===== config.mk =====
export PLATFORM = asap7
export DESIGN_NAME = queue_to_sb_fifo_sim
export DESIGN_NICKNAME = d
export VERILOG_FILES = /design/src/rtl/sb_sim_pkg.sv /design/src/rtl/sb_sim_fifo.sv /design/src/rtl/queue_to_sb_fifo_sim.sv
export SDC_FILE = /design/constraint.sdc
export NUM_CORES = 2
export LEC_CHECK = 0
export ABC_AREA = 1
export BUFFER_PORTS_ARGS = -buffer_cell BUFx2_ASAP7_75t_R
export CAP_MARGIN = 20
export CORE_ASPECT_RATIO = 0.7
export CORE_MARGIN = 0.5
export CORE_UTILIZATION = 54
export CORNER = BC
export CTS_CLUSTER_SIZE = 40
export DETAILED_ROUTE_END_ITERATION = 8
export PLACE_DENSITY = 0.78
export SLEW_MARGIN = 25
export SYNTH_ARGS = -nofsm -noshare
export SYNTH_HDL_FRONTEND = slang
export SYNTH_SLANG_ARGS = --single-unit

===== constraint.sdc =====
# times in ps, capacitances in fF
create_clock -name clk -period 430 [get_ports clk]
set_clock_uncertainty 20 [all_clocks]
set_input_delay 107.5 -clock clk [delete_from_list [all_inputs] [get_ports clk]]
set_output_delay 107.5 -clock clk [all_outputs]
set_load 10 [all_outputs]

===== src/rtl/sb_sim_pkg.sv =====
// Shared definitions for the switchboard simulation source.
// - SBDW: widest payload the switchboard carries.
// - valid_mode_e: output valid gating modes.
// - LFSR_TAPS / lfsr_next: Galois LFSR used by the random valid mode.
package sb_sim_pkg;

  localparam int unsigned SBDW = 416;

  typedef enum logic [1:0] {
    VALID_MODE_ALT      = 2'd0,
    VALID_MODE_ALWAYS   = 2'd1,
    VALID_MODE_RANDOM   = 2'd2,
    VALID_MODE_THROTTLE = 2'd3
  } valid_mode_e;

  localparam logic [31:0] LFSR_TAPS = 32'h80200003;

  // One step of a right-shifting Galois LFSR.
  function automatic logic [31:0] lfsr_next(input logic [31:0] cur);
    lfsr_next = (cur >> 1) ^ (cur[0] ? LFSR_TAPS : '0);
  endfunction

  // Any raw mode value outside 0..3 behaves like the always-open mode.
  function automatic valid_mode_e decode_mode(input logic [31:0] raw);
    if (raw[31:2] != '0) begin
      return VALID_MODE_ALWAYS;
    end
    return valid_mode_e'(raw[1:0]);
  endfunction

endpackage


===== src/rtl/sb_sim_fifo.sv =====
// First-word-fall-through FIFO used as the prefetch buffer.
// Ports:
//   clk, nreset      clock, asynchronous active-low reset (empties the FIFO)
//   push, wdata      write request and data (ignored when full)
//   pop              remove head (ignored when empty)
//   rdata            current head; all zeros while empty
//   count            occupancy 0..DEPTH, combinational from the pointers
//   full, empty      occupancy flags
module sb_sim_fifo
  import sb_sim_pkg::*;
#(
  parameter int unsigned WIDTH = SBDW + 33,
  parameter int unsigned DEPTH = 4
) (
  input  logic                     clk,
  input  logic                     nreset,
  input  logic                     push,
  input  logic [WIDTH-1:0]         wdata,
  input  logic                     pop,
  output logic [WIDTH-1:0]         rdata,
  output logic [$clog2(DEPTH):0]   count,
  output logic                     full,
  output logic                     empty
);

  localparam int unsigned AW = $clog2(DEPTH);
  localparam logic [AW:0] PTR_ONE  = (AW+1)'(1);
  localparam logic [AW:0] FULL_CNT = (AW+1)'(DEPTH);

  logic [WIDTH-1:0] mem_q [DEPTH];
  // Pointers carry one extra wrap bit so full and empty are distinguishable.
  logic [AW:0] wr_ptr_q, wr_ptr_d;
  logic [AW:0] rd_ptr_q, rd_ptr_d;
  logic        do_push, do_pop;

  always_comb begin
    count    = wr_ptr_q - rd_ptr_q;
    full     = (count == FULL_CNT);
    empty    = (count == '0);
    do_push  = push && !full;
    do_pop   = pop && !empty;
    wr_ptr_d = do_push ? wr_ptr_q + PTR_ONE : wr_ptr_q;
    rd_ptr_d = do_pop  ? rd_ptr_q + PTR_ONE : rd_ptr_q;
    rdata    = empty ? '0 : mem_q[rd_ptr_q[AW-1:0]];
  end

  always_ff @(posedge clk or negedge nreset) begin
    if (!nreset) begin
      wr_ptr_q <= '0;
      rd_ptr_q <= '0;
    end else begin
      wr_ptr_q <= wr_ptr_d;
      rd_ptr_q <= rd_ptr_d;
    end
  end

  // Storage needs no reset: the head is masked while empty.
  always_ff @(posedge clk) begin
    if (do_push) begin
      mem_q[wr_ptr_q[AW-1:0]] <= wdata;
    end
  end

endmodule


===== src/rtl/queue_to_sb_fifo_sim.sv =====
// Switchboard source: pulls packets from a host-side queue into a DEPTH-entry
// prefetch FIFO and presents the head on a ready/valid SB port.
// Ports:
//   clk, nreset          clock, asynchronous active-low reset
//   data/dest/last       head packet (zero while the FIFO is empty)
//   ready, valid         downstream handshake
//   level                FIFO occupancy 0..DEPTH
//   pkt_count            completed handshakes (wraps)
//   rx_id                queue connection id; all-ones means not connected
//   rx_recv              one queue receive call is made at this posedge
//   rx_success/rx_*      receive result: packet present, payload, dest, last
//   mode_we/mode_wdata   set the valid mode, effective from the next posedge
module queue_to_sb_fifo_sim
  import sb_sim_pkg::*;
#(
  parameter int unsigned DW                 = 416,
  parameter int unsigned DEPTH              = 4,
  parameter logic [31:0] VALID_MODE_DEFAULT = 32'd0,
  parameter int unsigned THROTTLE           = 4,
  parameter logic [31:0] LFSR_SEED          = 32'h1
) (
  input  logic                    clk,
  input  logic                    nreset,
  output logic [DW-1:0]           data,
  output logic [31:0]             dest,
  output logic                    last,
  input  logic                    ready,
  output logic                    valid,
  output logic [$clog2(DEPTH):0]  level,
  output logic [31:0]             pkt_count,
  input  logic [31:0]             rx_id,
  output logic                    rx_recv,
  input  logic                    rx_success,
  input  logic [SBDW-1:0]         rx_data,
  input  logic [31:0]             rx_dest,
  input  logic                    rx_last,
  input  logic                    mode_we,
  input  logic [31:0]             mode_wdata
);

  localparam int unsigned FW      = DW + 33;
  localparam int unsigned LW      = $clog2(DEPTH) + 1;
  localparam logic [LW-1:0] LVL_ONE = LW'(1);
  localparam logic [31:0]   TH_MAX  = 32'(THROTTLE - 1);

  logic [FW-1:0] wdata, rdata;
  logic          full, empty, push, xfer, avail, gate;
  logic [LW-1:0] level_after_pop;
  valid_mode_e   mode_eff;

  logic          valid_q, valid_d;
  logic [31:0]   pkt_count_q, pkt_count_d;
  logic [31:0]   lfsr_q, lfsr_d;
  logic [31:0]   thr_q, thr_d;
  logic [31:0]   mode_q, mode_d;

  sb_sim_fifo #(
    .WIDTH (FW),
    .DEPTH (DEPTH)
  ) u_fifo (
    .clk    (clk),
    .nreset (nreset),
    .push   (push),
    .wdata  (wdata),
    .pop    (xfer),
    .rdata  (rdata),
    .count  (level),
    .full   (full),
    .empty  (empty)
  );

  always_comb begin
    // Poll only when connected and there is room before any pop this cycle.
    rx_recv  = nreset && (rx_id != '1) && !full;
    push     = rx_recv && rx_success;
    wdata    = {rx_last, rx_dest, rx_data[DW-1:0]};

    xfer     = valid_q && ready;
    // Only entries already buffered before this edge may raise valid, which
    // keeps a freshly fetched packet invisible for one more cycle.
    level_after_pop = xfer ? level - LVL_ONE : level;
    avail    = (level_after_pop != '0);

    mode_d   = mode_we ? mode_wdata : mode_q;
    lfsr_d   = lfsr_next(lfsr_q);
    if (xfer) begin
      thr_d = '0;
    end else if (thr_q == TH_MAX) begin
      thr_d = thr_q;
    end else begin
      thr_d = thr_q + 32'd1;
    end

    mode_eff = decode_mode(mode_q);
    case (mode_eff)
      VALID_MODE_ALT:      gate = !xfer;
      VALID_MODE_ALWAYS:   gate = 1'b1;
      VALID_MODE_RANDOM:   gate = lfsr_q[0];
      // Looking at the next counter value lets the transfer land exactly
      // THROTTLE cycles after the previous one.
      VALID_MODE_THROTTLE: gate = (thr_d == TH_MAX);
      default:             gate = 1'b1;
    endcase

    valid_d     = (valid_q && !xfer) || (avail && gate);
    pkt_count_d = xfer ? pkt_count_q + 32'd1 : pkt_count_q;

    valid     = valid_q;
    pkt_count = pkt_count_q;
    data      = rdata[DW-1:0];
    dest      = rdata[DW +: 32];
    last      = rdata[FW-1];
  end

  always_ff @(posedge clk or negedge nreset) begin
    if (!nreset) begin
      valid_q     <= 1'b0;
      pkt_count_q <= '0;
      lfsr_q      <= LFSR_SEED;
      thr_q       <= '0;
      mode_q      <= VALID_MODE_DEFAULT;
    end else begin
      valid_q     <= valid_d;
      pkt_count_q <= pkt_count_d;
      lfsr_q      <= lfsr_d;
      thr_q       <= thr_d;
      mode_q      <= mode_d;
    end
  end

endmodule


-- Word level (Yosys, flattened, before mapping)
Memory sizes are Yosys's and may differ from the RTL's.
Cells that the tools add are included.
- memories: 1
- word-level logic and storage cells: 49
- ROM bits: 0
- bits in writable memories: 1796
- latch bits: 0
- input bits: 518
- register bits: 135
- memories (memory ; depth ; width ; rd ports ; clocked after memory_dff ; write ports ; RTL line ; RTL):
    u_fifo.mem_q ; 4 ; 449 ; 1 ; 0 ; 1 ; sb_sim_fifo.sv:30 ; logic [WIDTH-1:0] mem_q [DEPTH];
- shift-type cells: 0
- multipliers: 0
- muxes and demuxes: 11
- $add $sub $neg: 6
- divide/modulo/power cells: 0
- $lt $le $gt $ge: 0
- bitwise logic cells: 1
- reductions and logical operators: 16
- eq/ne operators: 7
- operators by type and width (cell ; number):
    $mux 449 ; 1
    $mux 32 ; 3
    $add 32x1->32 const B ; 2
    $eq 32x2->1 const B ; 2
    $ne 32x32->1 const B ; 1
    $xor 31x32->32 ; 1
    $reduce_bool 30->1 ; 1
    $logic_and 1x1->1 ; 8
    $add 3x1->3 const B ; 2
    $eq 2x2->1 const B ; 2
    $mux 2 ; 2
    $pmux 1 s4 ; 1
    $eq 3x3->1 const B ; 1
    $logic_not 1->1 ; 3
    $logic_not 3->1 ; 1
    $mux 1 ; 3
    $mux 3 ; 1
    $reduce_bool 3->1 ; 1
    $sub 3x1->3 const B ; 1
    $sub 3x3->3 ; 1
    $eq 2x1->1 const B ; 1
    $logic_not 2->1 ; 1
    $logic_or 1x1->1 ; 1

-- Logic depth before layout (Yosys ltp)
- word-level depth: 8
- gate-level depth with buffers: 19
- depth with buffers taken out: 15

-- Hierarchy
From an unflattened synthesis, not the netlist that was laid out.
- cells, all modules: 13056
- area, all modules: 1688.204 um^2
- modules (own cells, without submodules) (module ; cells an instance ; instances ; area an instance (um^2)):
    sb_sim_fifo ; 12371 ; 1 ; 1589.307
    queue_to_sb_fifo_sim ; 685 ; 1 ; 98.896

-- Worst setup path after synthesis
Ideal clock, no wire load.
- kind: flip-flop to output port
- start: reg u_fifo.rd_ptr_q[0]
- end: out dest[22]
- slack: -84.8 ps
- arrival time: 387.3 ps
- stages on the path, launching flop included: 14
- cell sequence: DFFASRHQNx1 -> BUFx2 -> INVx1 -> BUFx2 -> BUFx2 -> BUFx2 -> NAND2x1 -> FAx1 -> INVx1 -> NOR2x1 -> NAND2x1 -> BUFx2 -> BUFx2 -> OA21x2
- longest elaborated chain between the ends: 3
- ends and longest elaborated chain (what ; RTL line ; RTL):
    start, declared ; sb_sim_fifo.sv:33 ; logic [AW:0] rd_ptr_q, rd_ptr_d;
    start signal, assigned ; sb_sim_fifo.sv:53 ; rd_ptr_q <= rd_ptr_d;
    $sub 3x3->3 ; sb_sim_fifo.sv:37 ; count = wr_ptr_q - rd_ptr_q;
    named net level[1] ; queue_to_sb_fifo_sim.sv:29 ; output logic [$clog2(DEPTH):0] level,
    $logic_not 3->1 ; sb_sim_fifo.sv:39 ; empty = (count == '0);
    $mux 449 ; sb_sim_fifo.sv:44 ; rdata = empty ? '0 : mem_q[rd_ptr_q[AW-1:0]];
    end, declared ; queue_to_sb_fifo_sim.sv:25 ; output logic [31:0] dest,
The timed path passes the listed nets, and every way through them passes these cells.

-- Final worst setup path
- start: reg u_fifo.rd_ptr_q[0]
- end: out data[14]
- longest elaborated chain between the ends: 3
- ends and longest elaborated chain (what ; RTL line ; RTL):
    $sub 3x3->3 ; sb_sim_fifo.sv:37 ;
    $logic_not 3->1 ; sb_sim_fifo.sv:39 ;
    $mux 449 (*) ; sb_sim_fifo.sv:44 ;
    end, declared ; queue_to_sb_fifo_sim.sv:24 ; output logic [DW-1:0] data,
Every way passes the cells marked *; elsewhere a longest branch is shown, timed or not.

==> results.json <==
{
  "outcome": "finished with violations",
  "violations": "negative setup slack",
  "io_pins": 1004,
  "io_buffers": 1003,
  "min_period_over_period": 1.16,
  "setup_violations": 461,
  "r2r-end": "u_fifo.mem_q[1][391]",
  "hpwl_mm": 24.1,
  "cts_tree": "built",
  "grt_max_degree": 136,
  "rsz0062_at_grt": "true",
  "grt_pass1_vias": 88400,
  "htreeDepth": 3,
  "hp-class": "flip-flop to flip-flop",
  "yosysWarnings": 1,
  "cp_max_fo": 34,
  "worstSetupPathType": "flip-flop to output port",
  "yosysTopAreaCellShare": 0.385,
  "async_flop_share": 0.0699,
  "cp-start-kind": "flip-flop",
  "place_ws_ps": 5.00,
  "drt_pass1_iterations": 5,
  "fin_nets": 12200,
  "avgRoutedWirePerCell_um": 2.84,
  "setup_ws_ps": -70.8,
  "avgSynthCellArea_um2": 0.129,
  "synthFlopType": "DFFHQNx1",
  "max_freq_mhz": 2000,
  "start_util": 0.542,
  "fp-row-count": 155,
  "dr.first_iter.drc_count": 1659,
  "endpoint": "data[14]",
  "reg2reg_slack_ps": -10,
  "die_y_um": 43.0,
  "gp_congestion": 0.618,
  "worstReg2RegStart": "u_fifo.rd_ptr_q[0]",
  "max_slew_margin": 0.106,
  "holdPathStages": 1,
  "ys_seq_area_frac": 0.422,
  "synth_seq_cells": 1931,
  "diodes": 0,
  "synthToLayoutAreaGrowth_pct": 13.1,
  "clkSinkCount": 1931,
  "postRouteAntennaNets": 0,
  "dieArea_um2": 2620,
  "core-area_um2": 2510,
  "via_per_inst": 8.01,
  "die_width_um": 61.0,
  "synth.area.top_cells": "DFFHQNx1 38%, NOR2x1 18%, AOI21x1 12%",
  "clk_latency_ps": 91,
  "slew_viol_final": 0,
  "cp-end-kind": "output port",
  "cp-startpoint": "u_fifo.rd_ptr_q[0]",
  "min_period_ps": 501,
  "netlist_area_um2": 1360,
  "drive_above_1_share": 0.289,
  "worst_pin_slew_ps": 286,
  "numCtsBuffers": 93,
  "dr_total_vias": 98100,
  "clock_tree.root_cell": "BUFx16f",
  "overflow": 0,
  "arrival_ps": 373,
  "clock_path_buffers": 3,
  "drv_cap": 0,
  "wl_mm": 34.7,
  "ys_types": 36,
  "grt_pass1_wl_mm": 51.0,
  "hold_viol": 0,
  "synth_largest_area_cell": "DFFHQNx1",
  "required_ps": 303,
  "synthCells": 10500,
  "r2r.worst_path.cells": 16,
  "drc": 0,
  "grtUsageTotal": 0.152,
  "clkTransAtPathRegs_ps": 19
}
-- placed cells by master, fill, tap and decap left out, drive strengths merged, types with 3 or more instances in the layout --
master     instances
AND3              22
OA21            1354
OAI21             29
DFFASRHQN        135
AO22             449
OR4                4
AND5               4
AND2              22
DFFHQN          1796
NAND3              6
TIEHI            135
OR2                3
AND4              26
INV             1032
BUF             1916
XOR2              32
AOI21           1367
AO21             496
CKINVDC            5
NOR2            2839
NAND2             95
-- registers in the layout, indices dropped and copies added, names as in the netlist --
signal,flops
u_fifo.mem_q,1796
lfsr_q,32
mode_q,32
pkt_count,32
thr_q,32
u_fifo.rd_ptr_q,3
u_fifo.wr_ptr_q,3
valid,1
-- how the worst min path moves through the flow --
stage                     slack [ps]         start              endpoint
after global routing               3    lfsr_q[29]            lfsr_q[28]
after detailed placement          11    lfsr_q[29]            lfsr_q[28]
after global placement            11    lfsr_q[29]            lfsr_q[28]
after floorplan                   11    lfsr_q[11]            lfsr_q[10]
final                              5    lfsr_q[29]            lfsr_q[28]
after CTS                       0.04  rx_data[139]  u_fifo.mem_q[3][139]
-- synth_stat cells, types with 35 or more instances --
| cell | instances |
|---|---|
| AO21x1 | 496 |
| AO22x1 | 449 |
| AOI21x1 | 1367 |
| BUFx2 | 553 |
| BUFx3 | 206 |
| BUFx6f | 35 |
| DFFASRHQNx1 | 135 |
| DFFHQNx1 | 1796 |
| INVx1 | 1014 |
| NAND2x1 | 92 |
| NOR2x1 | 2838 |
| OA21x2 | 1354 |
-- worst max-delay path: stages (launching register included) --
cell and delay, ps:
DFFASRHQNx1 44, BUFx6f 19, INVx11 7, NAND2x2 7, FAx1 31, BUFx3 19, INVx3 7, NOR2x2 10
NAND2x2 15, BUFx6f 20, BUFx12f 28, OA21x2 19, BUFx2 25
-- logic make-up (layout without fill, tap and decap cells) --
| kind of cell | Yosys count | after routing | synth area share |
|---|---|---|---|
| compound gates | 3698 | 3698 | 0.297 |
| xor+xnor | 34 | 34 | 0.00402 |
| fa+ha+maj | 1 | 1 | 0.000150 |
| buf+inv | 1826 | 2953 | 0.0810 |
| flops | 1931 | 1931 | 0.422 |
| other cells | 1 | 135 | 0.0000321 |
| simple gates | 3026 | 3026 | 0.196 |
-- timing repair --
item                                   CTS  global route
setup buffers                            6            24
gates resized for setup                312           341
pin swaps                                5            43
hold buffers                           306             0
cloned                                   1            20
setup endpoints to repair              450           457
endpoints found under the hold margin  806             0
-- routing by layer --
metal,GRT usage,wire length [um],vias up
M1,-,-,36300
M2,0.365,12200,53400
M3,0.295,16000,7351
M4,0.0479,4940,1084
M5,0.0411,1580,12
M6,0.000446,13,0
M7,0,0,-
-- per-stage QoR --
| step | util | instance area (um2) | std cells | setup TNS (ps) | hold slack (ps) |
|---|---|---|---|---|---|
| 2_1_floorplan | - | 1370 | 10700 | -6106 | 10.8 |
| 3_3_place_gp | 0.573 | 1440 | 11700 | 0 | 11.1 |
| 3_5_place_dp | 0.573 | 1440 | 11700 | 0 | 11.3 |
| 4_1_cts | 0.607 | 1520 | 12200 | -33973 | 0.0395 |
| 5_1_grt | 0.614 | 1540 | 12200 | -33634 | 2.61 |
| 6_report | 0.614 | 1540 | 12200 | -27587 | 4.66 |
-- cell type report --
| class | count | area, um2 |
|---|---|---|
| Tap cell | 467 | 13.6 |
| Clock inverter | 21 | 3.16 |
| Sequential cell | 1931 | 575 |
| Clock buffer | 151 | 51.8 |
| Inverter | 1016 | 44.7 |
| Multi-Input combinational cell | 6759 | 677 |
| Tie cell | 135 | 5.90 |
| Fill cell | 11900 | 969 |
| Timing Repair Buffer | 1765 | 169 |
Power is left out: the tool's default activity adds up to more than one toggle a clock period on the data nets, which glitch-free logic cannot reach.
